## config.mk

```make
export PLATFORM = ihp-sg13g2
export DESIGN_NAME = fifo_write_arbiter
export DESIGN_NICKNAME = d
export VERILOG_FILES = /design/src/rtl/fifo_write_arbiter_pkg.sv /design/src/rtl/fifo_write_arbiter_rr_pick.sv /design/src/rtl/fifo_write_arbiter.sv
export SDC_FILE = /design/constraint.sdc
export NUM_CORES = 1
export LEC_CHECK = 0
export BUFFER_PORTS_ARGS = -buffer_cell sg13g2_buf_2
export CAP_MARGIN = 20
export CORE_MARGIN = 20
export CORE_UTILIZATION = 31
export CTS_BUF_LIST = sg13g2_buf_8
export CTS_CLUSTER_SIZE = 8
export DETAILED_ROUTE_END_ITERATION = 16
export HOLD_SLACK_MARGIN = 0.02
export PLACE_DENSITY_LB_ADDON = 0.12
export SYNTH_ARGS = -nofsm -noshare
export SYNTH_HDL_FRONTEND = slang
export SYNTH_SLANG_ARGS = --single-unit
```

## constraint.sdc

```tcl
create_clock -name clk -period 1.73 [get_ports clk]
set_input_delay 0.0865 -clock clk [delete_from_list [all_inputs] [get_ports clk]]
set_output_delay 0.0865 -clock clk [all_outputs]
set_load 0.05 [all_outputs]
```

## src/rtl/fifo_write_arbiter_pkg.sv

```systemverilog
// Shared constants and FSM encoding for the FIFO write-port arbiter.
// Purely declarative: no latency and no flow control of its own.
package fifo_write_arbiter_pkg;

    localparam int FIFO_DATA_WIDTH = 8;
    localparam int ARB_NUM_REQ     = 4;
    localparam int ARB_MAX_BURST   = 4;

    typedef enum logic {
        ARB_IDLE  = 1'b0,
        ARB_BURST = 1'b1
    } arb_state_e;

endpackage

```

## src/rtl/fifo_write_arbiter_rr_pick.sv

```systemverilog
// Rotating-priority encoder: first set request after last_owner, wrapping; 0-cycle latency.
// No backpressure; found_o=0 when no request is pending.
module rr_pick #(
    parameter int NUM_REQ = 4,
    parameter int IDXW    = $clog2(NUM_REQ)
) (
    input  logic [NUM_REQ-1:0] req_i,
    input  logic [IDXW-1:0]    last_owner_i,
    output logic               found_o,
    output logic [IDXW-1:0]    index_o
);

    int              cand;
    logic [IDXW-1:0] cand_idx;

    // Offsets 1..NUM_REQ put last_owner itself at the very end of the scan.
    always_comb begin
        found_o  = 1'b0;
        index_o  = '0;
        cand     = 0;
        cand_idx = '0;
        for (int i = 1; i <= NUM_REQ; i++) begin
            cand = int'(last_owner_i) + i;
            if (cand >= NUM_REQ) begin
                cand = cand - NUM_REQ;
            end
            cand_idx = IDXW'(cand);
            if (!found_o && req_i[cand_idx]) begin
                found_o = 1'b1;
                index_o = cand_idx;
            end
        end
    end

endmodule

```

## src/rtl/fifo_write_arbiter.sv

```systemverilog
// Round-robin burst arbiter for one FIFO write port; one-cycle bubble from idle, 0-cycle write path.
// fifo_full drops gnt and freezes the burst; owner withdrawal or MAX_BURST beats ends it.
module fifo_write_arbiter
    import fifo_write_arbiter_pkg::*;
#(
    parameter int DATA_WIDTH = FIFO_DATA_WIDTH,
    parameter int NUM_REQ    = ARB_NUM_REQ,
    parameter int MAX_BURST  = ARB_MAX_BURST
) (
    input  logic                          clk,
    input  logic                          rst,
    input  logic [NUM_REQ-1:0]            req,
    input  logic [NUM_REQ*DATA_WIDTH-1:0] req_data,
    output logic [NUM_REQ-1:0]            gnt,
    input  logic                          fifo_full,
    output logic                          fifo_wr_en,
    output logic [DATA_WIDTH-1:0]         fifo_data_in,
    output logic [$clog2(NUM_REQ)-1:0]    owner,
    output logic                          busy
);

    localparam int IDXW = $clog2(NUM_REQ);
    localparam int CNTW = $clog2(MAX_BURST + 1);

    arb_state_e      state_q, state_d;
    logic [IDXW-1:0] owner_q, owner_d;
    logic [IDXW-1:0] last_owner_q, last_owner_d;
    logic [CNTW-1:0] beat_cnt_q, beat_cnt_d;

    logic [DATA_WIDTH-1:0] words [NUM_REQ];
    logic [IDXW-1:0]       pick_base;
    logic                  pick_found;
    logic [IDXW-1:0]       pick_idx;
    logic                  accept;
    logic                  burst_end;

    for (genvar g = 0; g < NUM_REQ; g++) begin : g_unpack
        assign words[g] = req_data[g*DATA_WIDTH +: DATA_WIDTH];
    end

    // In BURST the pick is only consumed at burst end, where the current owner
    // becomes the new lowest-priority slot; that lets one encoder serve both paths.
    assign pick_base = (state_q == ARB_BURST) ? owner_q : last_owner_q;

    rr_pick #(
        .NUM_REQ (NUM_REQ),
        .IDXW    (IDXW)
    ) u_pick (
        .req_i        (req),
        .last_owner_i (pick_base),
        .found_o      (pick_found),
        .index_o      (pick_idx)
    );

    always_comb begin
        state_d      = state_q;
        owner_d      = owner_q;
        last_owner_d = last_owner_q;
        beat_cnt_d   = beat_cnt_q;
        gnt          = '0;
        accept       = 1'b0;
        burst_end    = 1'b0;
        fifo_data_in = '0;
        case (state_q)
            ARB_IDLE: begin
                if (pick_found) begin
                    owner_d    = pick_idx;
                    beat_cnt_d = '0;
                    state_d    = ARB_BURST;
                end
            end
            ARB_BURST: begin
                gnt[owner_q] = ~fifo_full;
                accept       = req[owner_q] & ~fifo_full;
                if (accept) begin
                    fifo_data_in = words[owner_q];
                    beat_cnt_d   = beat_cnt_q + 1'b1;
                end
                burst_end = (accept && (beat_cnt_q == CNTW'(MAX_BURST - 1))) ||
                            (!req[owner_q] && !accept);
                if (burst_end) begin
                    last_owner_d = owner_q;
                    beat_cnt_d   = '0;
                    if (pick_found) begin
                        owner_d = pick_idx;
                    end else begin
                        state_d = ARB_IDLE;
                    end
                end
            end
            default: state_d = ARB_IDLE;
        endcase
    end

    assign fifo_wr_en = accept;
    assign owner      = owner_q;
    assign busy       = (state_q == ARB_BURST);

    always_ff @(posedge clk) begin
        if (rst) begin
            state_q      <= ARB_IDLE;
            owner_q      <= '0;
            last_owner_q <= IDXW'(NUM_REQ - 1);
            beat_cnt_q   <= '0;
        end else begin
            state_q      <= state_d;
            owner_q      <= owner_d;
            last_owner_q <= last_owner_d;
            beat_cnt_q   <= beat_cnt_d;
        end
    end

endmodule

```

Word level (Yosys, flattened, before mapping) --
Cells that the tools add are included.
Operators by class: add/subtract/negate cells 9, equal/unequal tests 4, reductions and logical operators 14, order comparisons 11, bitwise operators 5, mux-type cells 42
Operators by type and width (count):
- $mux W8 | 4
- $mux W2 | 11
- $bmux W8 S2 | 1
- $lt A2 B3 Y1 const B | 5
- $mux W1 | 13
- $ge A3 B3 Y1 const B | 4
- $bmux W1 S2 | 5
- $mux W3 | 3
- $sub A2 B1 Y2 const B | 4
- $add A2 B2 Y3 const B | 2
- $logic_and A1 B1 Y1 | 6
- $pmux W3 S2 | 1
- $logic_not A1 Y1 | 5
- $add A2 B3 Y4 const B | 1
- $and A4 B4 Y4 | 1
- $ge A4 B3 Y1 const B | 1
- $mux W4 | 1
- $pmux W2 S2 | 1
- $reduce_and A2 Y1 | 2
- $add A2 B1 Y3 const B | 1
- $add A3 B1 Y3 const B | 1
- $eq A3 B2 Y1 const B | 1
- $ne A3 B1 Y1 const B | 1
- $not A2 Y3 | 1
- 8 further kinds | 9
Word-level totals: bits in registers 8, bits of input ports 39, output and inout port bits 16, word-level logic and storage cells 89

Depth between registers and ports, before layout --
Gate-level depths: netlist of run 1.
word-level depth 19, mapped depth 6, depth with buffers taken out 5

Modules after synthesis --
Synthesis of run 1 repeated with hierarchy kept, for this count alone.
Second synthesis, totals: cells, all modules 99, area, all modules 1585.7 um2
Modules (own cells, without submodules):
- fifo_write_arbiter | area each 1437.0 um2, times used 1, cells each 84, seq. area each 391.9 um2
- rr_pick | area each 148.7 um2, times used 1, cells each 15, seq. area each 0.0 um2

Least setup slack after synthesis of run 1 --
Ideal clock, no wire load.
path type reg2out, start point reg owner_q[0] (netlist: owner[0]), end point out gnt[0], slack 0.324 ns, path buffers 2, stages on the path, launching flop included 4, required time 1.643 ns, data arrival time 1.320 ns, path through dfrbpq_1 buf_16 buf_1 nor4_1
Between the ends: cells in the longest elaborated chain, start to end 6, elaborated cells between the ends (all ways) 7, classes of those cells order compare (2); mux (3); bitwise (1); reduce/logical (1)
RTL lines:
- start: declaration | RTL line fifo_write_arbiter.sv:26 | logic [IDXW-1:0] owner_q, owner_d;
- start signal: assignment | RTL line fifo_write_arbiter.sv:107 | owner_q <= owner_d;
- $lt A2 B3 Y1 (implied by the code) or $ge A2 B1 Y1 (tied branches) | RTL line fifo_write_arbiter.sv:73 | gnt[owner_q] = ~fifo_full;
- $logic_and A1 B1 Y1 (implied by the code) | RTL line fifo_write_arbiter.sv:73
- $mux W1 (implied by the code) | RTL line fifo_write_arbiter.sv:73
- $demux W1 S2 * | RTL line fifo_write_arbiter.sv:73
- $and A4 B4 Y4 (no source line) *
- $mux W4 * | RTL line fifo_write_arbiter.sv:64 | case (state_q)
- end: declaration | RTL line fifo_write_arbiter.sv:14 | output logic [NUM_REQ-1:0] gnt,
Mark *: on every way between the ends. The rest lies on a longest branch, timed or not.

Final worst setup path of run 1 --
start point reg owner_q[1] (netlist: owner[1]), end point out fifo_data_in[2]
Between the ends: cells in the longest elaborated chain, start to end 6, elaborated cells between the ends (all ways) 9, classes of those cells mux (7); bitwise (2)
RTL lines:
- $not A2 Y3 (implied by the code) | RTL line fifo_write_arbiter.sv:76 | fifo_data_in = words[owner_q];
- $bmux W8 S2 | RTL line fifo_write_arbiter.sv:76
- $mux W8 (implied by the code) (2 in series) | RTL line fifo_write_arbiter.sv:76
- $mux W8 * | RTL line fifo_write_arbiter.sv:75 | if (accept) begin
- $mux W8 * | RTL line fifo_write_arbiter.sv:64
- end: declaration | RTL line fifo_write_arbiter.sv:17 | output logic [DATA_WIDTH-1:0] fifo_data_in,
Mark *: on every way between the ends. The rest lies on a longest branch, timed or not. The select of a mux whose other input is x is not followed.

==> flow_summary.toml, run 1 <==
[final_layout]
nFillCells = 277
layout_common_cells = "buf_2 (54), nor2b_1 (16), mux4_1 (9), dfrbpq_1 (8), tiehi (8)"
layout_commonest_cell = "buf_2"
final_cell_area_um2 = 2060
stdcell_count = 155
area_growth_pct = 39.6
diodes = 0
final_nets = 196
drive_gt1_frac = 0.387

[clock_network]
cts.repair.resized = 0
cts_tree = "done"
numCtsBuffers = 3
clk_pin_slew_worst_paths_ns = 0.02
cts_setup_buffers = 0
clock-root-buffer = "buf_8"
hold_buffers = 0
insertion_delay_ns = 0.12
htreeDepth = 1
cts.sinks = 8
clock_path_buffers = 2

[placed_design]
place_area_um2 = 1990
place.gp.congestion = 0.662
dpl.hpwl_um = 3710
placed_cells = 152
numPortBuffers = 54

[sta]
drv_fanout = 0
tightest_slew_ns = 0.329
finalMaxSlewViolations = 0
finalHoldViolations = 0
post-route-min-period_ns = 1.31
rsz0062_at_grt = "no"
fin_tns_setup_ns = 0
fin_skew_ns = 0.00132
max_slew_margin = 0.869
fmax_ghz = 0.762
finalCritPeriodShare = 0.758
finalSetupViolations = 0
holdWs_ns = 0.156

[route]
routedWlPerCell_um = 27.1
wl_um = 4190
vias = 878
drt_iter0_markers = 28
vias_per_cell = 5.66
drc_errors = 0
drt_pass1_iterations = 3
ant_nets = 0

[hold_path]
min_from = "rst"
worstHoldPathCells = 2
hold_path_end = "beat_cnt_q[1]"
hold_class = "in2reg"

[grt]
antenna_found_initial = 0
grt_pass1_wl_um = 6450
grt.overflow.total = 0
track_usage = 0.0490
grt_max_degree = 9
grt_pass1_vias = 902

[power_and_ir_drop]
leakagePower_nw = 158
peakVddDrop_uv = 6020
p_per_area_nw_per_um2 = 348

[logic_synthesis]
synth_warnings = 1
syn_inst = 89
synth_cell_types = 26
syn_area_per_cell_um2 = 16.6
ys_ff_latch = 8
synth_area_um2 = 1480
yosysSeqAreaShare = 0.265

[die]
die-width_um = 109
fp-row-count = 17
core_um2 = 4410
tapCellCount = 0
top_level_ports = 55
start_util = 0.335
die_h_um = 109
die_area_um2 = 11900

[flow_run]
max-cap-violations = 0

[critical_path]
worstPathArrival_ns = 1.23
critPathCaptureType = "output port"
startpoint_type = "flop"
rrSetupSlack_ns = 0.66
worstSetupPathType = "reg2out"
worst-path-max-fanout = 8
timing.rr.end = "owner[0]"
r2r_cells = 5
crit_required_ns = 1.64
rr_startpoint = "owner[0]"

[outcome]
status = "complete, no violations"
kinds of logic after synthesis:
group | share of synthesized area
AO/OA/AOI/OAI | 0.0995
buffers and inverters | 0.0663
AND/OR/NAND/NOR | 0.246
other | 0.00491
flip-flops | 0.265
multiplexers | 0.318
metal layers:
layer | global-route usage | routed length [um] | vias up
Metal1 | - | - | 462
Metal2 | 0.114 | 1990 | 410
Metal3 | 0.0854 | 2170 | 6
Metal5 | 0 | 0 | -
Metal4 | 0 | 32 | 0
cells in the mapped netlist:
library cell  count  area, um^2
a21o_1            1        12.7
a21oi_1           6        54.4
a21oi_2           1        14.5
a22oi_1           1        10.8
and2_1            2        18.1
and2_2            1        10.9
and3_1            1        12.7
buf_1             1        7.26
buf_16            1        45.4
buf_2             2        18.1
dfrbpq_1          8         392
inv_1             5        27.2
mux2_1            7         127
mux4_1            9         343
nand2_1           2        14.5
nand2_2           1        10.9
nand2b_1          1        9.07
nand3b_1          1        12.7
nand4_1           1        10.9
nor2_1            7        50.8
nor2b_1          16         145
nor3_1            3        27.2
nor4_1            2        21.8
o21ai_1           6        54.4
or2_1             2        18.1
tiehi             1        7.26
critical path: stages, from the launching register on:
cell and delay (ns):
dfrbpq_1 0.20, buf_1 0.25, buf_1 0.19, mux4_1 0.24
nor2b_1 0.08, buf_2 0.14
where the power goes:
group          internal, mW  switching [mW]  total (mW)
combinational         0.143           0.123       0.266
sequential            0.264         0.00983       0.274
clock                 0.127          0.0516       0.179
cell type report:
| cell class | instances | area, um^2 | area share |
|---|---|---|---|
| inverter | 5 | 27.2 | 0.0132 |
| multi-input combinational | 71 | 980 | 0.475 |
| tie | 8 | 58.1 | 0.0282 |
| sequential | 8 | 392 | 0.190 |
| clock buffer | 3 | 70.8 | 0.0343 |
| timing repair buffer | 60 | 533 | 0.259 |
worst max path at each step:
stage / from / end / slack, ns / cells after the start
global placement: busy / fifo_data_in[5] / 0.55 / 6
global route: busy / fifo_data_in[2] / 0.31 / 6
detailed placement: owner[1] / fifo_data_in[1] / 0.53 / 5
CTS: owner[1] / fifo_data_in[1] / 0.39 / 5
finish: owner[1] / fifo_data_in[2] / 0.42 / 5
floorplan: owner[0] / gnt[0] / 0.32 / 3
state kept, by name, indices dropped and copies added, names as in the netlist:
register,cells
beat_cnt_q,3
busy,1
owner,2
last_owner_q,2
stage by stage:
stage | util | setup slack, ns | total power [mW]
after floorplan | - | 0.324 | 0.479
after global placement | 0.451 | 0.552 | 0.538
after detailed placement | 0.451 | 0.532 | 0.542
after CTS | 0.467 | 0.390 | 0.726
after global routing | 0.467 | 0.306 | 0.752
final | 0.467 | 0.418 | 0.718
Note: power is estimated with default switching activity, not from simulation.
==> run 2: changes to the inputs <==
--- a/config.mk
+++ b/config.mk
@@ -5,6 +5,7 @@
 export SDC_FILE = /design/constraint.sdc
 export NUM_CORES = 1
 export LEC_CHECK = 0
+export ABC_AREA = 1
 export BUFFER_PORTS_ARGS = -buffer_cell sg13g2_buf_2
 export CAP_MARGIN = 20
 export CORE_MARGIN = 20
==> constraint.sdc (replaced) <==
create_clock -name clk -period 1.3 [get_ports clk]
set_input_delay 0.065 -clock clk [delete_from_list [all_inputs] [get_ports clk]]
set_output_delay 0.065 -clock clk [all_outputs]
set_load 0.05 [all_outputs]
==> run 2 against run 1 <==
Combinational power increased to 6.4 times the previous value. The run now ends with negative setup slack unresolved. Sequential cell count unchanged. Setup slack got worse by 0.44 ns. Largest power group is now combinational logic.
==> flow_summary.toml, run 2 <==
[outcome]
status = "finished, violations left"
failed_checks = "negative setup slack"

[route]
ant_nets = 0
vias_per_cell = 5.59
routedWlPerCell_um = 22.9
vias = 1308
drt_pass1_iterations = 4
drc_errors = 0
wl_um = 5360
drt_iter0_markers = 61

[logic_synthesis]
syn_inst = 160
yosysSeqAreaShare = 0.230
synth_flop_cell = "dfrbpq_1"
yosysMostFrequentCell = "nand2_1"
syn_area_per_cell_um2 = 10.6
synth_area_leaders = "dfrbpq_1 (23%), nand2_1 (17%), a22oi_1 (11%)"
ys_top_cells_by_count = "nand2_1 (41), a22oi_1 (17), inv_1 (16), a21oi_1 (13), nand2_2 (13)"
synth_top_area_share = 0.230
synth_area_um2 = 1700
synth_warnings = 1
yosysTopAreaCell = "dfrbpq_1"
ys_ff_latch = 8
synth_cell_types = 20

[sta]
finalMaxSlewViolations = 0
finalHoldViolations = 0
fin_tns_setup_ns = -0.0243
post-route-min-period_ns = 1.32
rsz0062_at_grt = "yes"
finalCritPeriodShare = 1.02
fin_skew_ns = 0.000820
finalSetupViolations = 1
tightest_slew_ns = 0.194
fmax_ghz = 0.755
max_slew_margin = 0.923
setup_slack_ns = -0.0243
holdWs_ns = 0.0902
drv_fanout = 0

[grt]
track_usage = 0.0549
antenna_found_initial = 0
grt_max_degree = 9
grt_pass1_wl_um = 7870
grt_pass1_vias = 1291
grt.overflow.total = 0

[clock_network]
cts.sinks = 8
insertion_delay_ns = 0.12
numCtsBuffers = 3
hold_buffers = 0
htreeDepth = 1
clk_pin_slew_worst_paths_ns = 0.02
clock_path_buffers = 2
clock-root-buffer = "buf_8"
cts_tree = "done"

[critical_path]
worstSetupPathType = "reg2reg"
critPathCaptureType = "flop"
worstPathArrival_ns = 1.34
crit_slowest_cell = "dfrbpq_2"
startpoint_type = "flop"
cpPeakStageDelay_ns = 0.23
critPathMostFrequentCell = "nand2_2"
crit_required_ns = 1.31
path_cells = "buf_2 -> nand2_1 -> nand2_2 -> xnor2_1 -> nand2_1 -> nand2_2 -> nor2_2 -> nand2_2 -> nand2_2 -> buf_1 -> nand3_1 -> nand2_1 -> nor2b_1"
worst-path-max-fanout = 7

[final_layout]
area_growth_pct = 44.7
multi_input_area_um2 = 1220
top_register = "beat_cnt_q"
diodes = 0
regArea_um2 = 397
largest_reg_flops = 3
final_nets = 274
drive_gt1_frac = 0.444
layout_commonest_cell = "buf_2"
stdcell_count = 234
final_util = 0.490
layout_common_cells = "buf_2 (55), nand2_1 (37), a22oi_1 (17), nand2_2 (17), inv_1 (16)"
nFillCells = 324
final_cell_area_um2 = 2460

[hold_path]
hold_class = "in2reg"

[die]
die_h_um = 114
die-width_um = 114
top_level_ports = 55
fp-row-count = 18
start_util = 0.338
tapCellCount = 0
die_area_um2 = 13000
core_um2 = 5030

[placed_design]
place_area_um2 = 2320
dpl.hpwl_um = 4500
placed_cells = 224
post-place-ws_ns = 0.0414
place.gp.congestion = 0.479
numPortBuffers = 54

[power_and_ir_drop]
seqPwrFrac = 0.226
switching_share = 0.501
p_total_mw = 2.51
power_frac_clock = 0.097
internal_power_mw = 1.25
switching_power_mw = 1.26
p_per_area_nw_per_um2 = 1020
peakVddDrop_uv = 9420
leakagePower_nw = 174
combPwrFrac = 0.677

[flow_run]
max-cap-violations = 0
## run 2: final cells by class
type,instances,area share
multi-input combinational,129,0.495
timing repair buffer,63,0.226
sequential,8,0.161
inverter,22,0.0626
clock buffer,3,0.0287
tie,8,0.0236
clock inverter,1,0.00221
## run 2: routing by layer
layer   routed length [um]  share of wire  up-vias  global-route usage
Metal1                   -              -      670                   -
Metal5                   5        0.00093        -                   0
Metal4                 134          0.025        2                   0
Metal3                2710           0.51       34              0.0968
Metal2                2510           0.47      602               0.126
## run 2: repair_timing
item | CTS | global route
gates resized for setup | 0 | 6
endpoints found under the hold margin | 0 | 0
setup buffers | 0 | 6
endpoints found under the setup margin | 0 | 4
## run 2: kinds of logic (layout without fill, tap and decap cells)
| group | after synthesis | in the layout | share of synthesized area |
|---|---|---|---|
| AOI/OAI and AO/OA | 37 | 37 | 0.215 |
| other | 1 | 8 | 0.00427 |
| DFF | 8 | 8 | 0.230 |
| xor gates and xnor gates | 1 | 1 | 0.00853 |
| buffers and inverters | 22 | 89 | 0.0875 |
| and+or+nand+nor | 91 | 91 | 0.454 |
## run 2: power by group through the flow
stage | Clock, mW | Sequential (mW) | Combinational [mW]
4_1_cts | 0.246 | 0.569 | 1.57
3_5_place_dp | 0 | 0.571 | 1.56
2_1_floorplan | 0 | 0.613 | 1.14
3_3_place_gp | 0 | 0.564 | 1.56
6_report | 0.244 | 0.566 | 1.70
5_1_grt | 0.258 | 0.578 | 1.85
## run 2: final timing paths
check	startpoint	to	slack, ns	depth (start not counted)
worst max-delay path	busy	beat_cnt_q[2]	-0.02	13
worst min-delay path	rst	busy	0.09	2
worst max register to register	busy	beat_cnt_q[2]	-0.02	13
worst min register to register	beat_cnt_q[0]	beat_cnt_q[0]	0.31	1
## run 2: worst max-delay path, delay by kind of cell, from the launching register on
family	cells	cell delay, ns
XOR/XNOR	1	0.13
buffers and inverters	2	0.18
flip-flops	1	0.23
AND/OR/NAND/NOR	10	0.66
==> run 3: changes to the inputs <==
--- a/config.mk
+++ b/config.mk
@@ -15,6 +15,7 @@
 export DETAILED_ROUTE_END_ITERATION = 16
 export HOLD_SLACK_MARGIN = 0.02
 export PLACE_DENSITY_LB_ADDON = 0.12
+export SLEW_MARGIN = 20
 export SYNTH_ARGS = -nofsm -noshare
 export SYNTH_HDL_FRONTEND = slang
 export SYNTH_SLANG_ARGS = --single-unit
==> constraint.sdc (replaced) <==
create_clock -name clk -period 1.5 [get_ports clk]
set_input_delay 0.075 -clock clk [delete_from_list [all_inputs] [get_ports clk]]
set_output_delay 0.075 -clock clk [all_outputs]
set_load 0.05 [all_outputs]
==> run 3 against run 2 <==
The flow now finishes without violations. Maximum frequency shrank 0.31%. Routed wire length fell by 10%. Sequential power is 13% lower. Combinational power shrank 21%. Critical path type unchanged.
==> flow_summary.toml, run 3 (synthesis results as in run 2) <==
[final_layout]
final_nets = 268
largest_reg_flops = 3
layout_common_cells = "buf_2 (54), nand2_1 (41), inv_1 (17), a22oi_1 (17), nand2_2 (13)"
layout_commonest_cell = "buf_2"
area_growth_pct = 40.5
diodes = 0
nFillCells = 338
drive_gt1_frac = 0.421
multi_input_area_um2 = 1200
final_util = 0.475
top_register = "beat_cnt_q"
regArea_um2 = 396

[route]
drt_pass1_iterations = 4
routedWlPerCell_um = 21.1
ant_nets = 0
drc_errors = 0
vias = 1213
wl_um = 4820
drt_iter0_markers = 40
vias_per_cell = 5.32

[power_and_ir_drop]
peakVddDrop_uv = 7640
leakagePower_nw = 175
p_per_area_nw_per_um2 = 851

[die]
die-width_um = 114
tapCellCount = 0
die_h_um = 114
core_um2 = 5030
die_area_um2 = 13000
top_level_ports = 55
start_util = 0.338
fp-row-count = 18

[sta]
fin_tns_setup_ns = 0
max_slew_margin = 0.906
post-route-min-period_ns = 1.33
finalHoldViolations = 0
drv_fanout = 0
finalCritPeriodShare = 0.886
finalMaxSlewViolations = 0
rsz0062_at_grt = "no"
fmax_ghz = 0.753
fin_skew_ns = 0.00216
finalSetupViolations = 0
tightest_slew_ns = 0.235

[critical_path]
timing.rr.end = "owner[1]"
rr_startpoint = "busy"
crit_slowest_cell = "dfrbpq_1"
worstSetupPathType = "reg2reg"
startpoint_type = "flop"
critPathTopFamily = "simple AND/OR/NAND/NOR gates"
path_cells = "inv_8 -> nand2_2 -> nand2_2 -> nand2_1 -> nand2_2 -> nand2_1 -> nand2_2 -> nor2_2 -> nand2_2 -> o21ai_1 -> nand2_1 -> nand2_1 -> nor2_1"
r2r_cells = 13
crit_cells = 13
worst-path-max-fanout = 8
crit_required_ns = 1.51
setup.worst_path.end = "owner[1]"
crit_start = "busy"
rrSetupSlack_ns = 0.17
worstPathArrival_ns = 1.33
critPathCaptureType = "flop"
cpPeakStageDelay_ns = 0.31
crit_buf_inv = 1
critPathMostFrequentCell = "nand2_2"

[placed_design]
dpl.hpwl_um = 4360
place.gp.congestion = 0.500
numPortBuffers = 54

[grt]
grt_pass1_wl_um = 7390
antenna_found_initial = 0
grt_pass1_vias = 1259
grt_max_degree = 9
track_usage = 0.0505
grt.overflow.total = 0

[clock_network]
cts_tree = "done"
clk_pin_slew_worst_paths_ns = 0.02
clock-root-buffer = "buf_8"
htreeDepth = 1
numCtsBuffers = 3
hold_buffers = 0
cts.sinks = 8
insertion_delay_ns = 0.12
clock_path_buffers = 2
cts_setup_buffers = 0
cts.repair.resized = 0

[outcome]
status = "complete, no violations"

[flow_run]
max-cap-violations = 0

[hold_path]
hold_class = "in2reg"
## run 3: changes by cell type in the layout (fill, tap and decap cells not counted)
cell and delta:
nand2_2 -4, nor2b_2 -1, inv_4 -1, dfrbpq_2 -1, dfrbpq_1 +1, buf_2 -1
nor2b_1 +1, nand2_1 +4, buf_1 -5, inv_1 +1
## run 3: how the worst min path moves through the flow
stage,cells past startpoint,start,to
6_report,2,rst,busy
5_1_grt,2,rst,busy
4_1_cts,2,rst,busy
3_5_place_dp,2,rst,busy
3_3_place_gp,2,rst,busy
2_1_floorplan,1,rst,busy
## run 3: per-stage QoR
step / hold slack, ns / instances / power (mW) / worst slack, ns / cell area [um^2]
after floorplan: 0.128 / 167 / 1.52 / 0.0674 / 1800
after global placement: 0.216 / 224 / 1.81 / 0.226 / 2320
after detailed placement: 0.217 / 224 / 1.83 / 0.193 / 2320
after CTS: 0.0861 / 228 / 2.04 / 0.175 / 2390
after global routing: 0.102 / 228 / 2.22 / 0.0220 / 2390
final: 0.0896 / 228 / 2.03 / 0.172 / 2390
## run 3: final cells by class
type | instances | share of cell area
inverters | 22 | 0.0622
clock inverters | 1 | 0.00228
repair buffers | 57 | 0.214
flip-flops and latches | 8 | 0.165
tie cells | 8 | 0.0243
multi-input cells | 129 | 0.502
clock buffers | 3 | 0.0296
## run 3: report_power, final
group / switching [mW] / internal (mW) / total, mW
Clock: 0.0561 / 0.149 / 0.205
Sequential: 0.0782 / 0.413 / 0.491
Combinational: 0.870 / 0.468 / 1.34
Total: 1.00 / 1.03 / 2.03
## run 3: routing by layer
metal | wire, um | share of wire | global-route usage | vias to the layer above
Metal1 | - | - | - | 662
Metal2 | 2150 | 0.45 | 0.112 | 524
Metal3 | 2520 | 0.52 | 0.0911 | 27
Metal4 | 141 | 0.029 | 0.000751 | 0
Metal5 | 0 | 0 | 0 | -
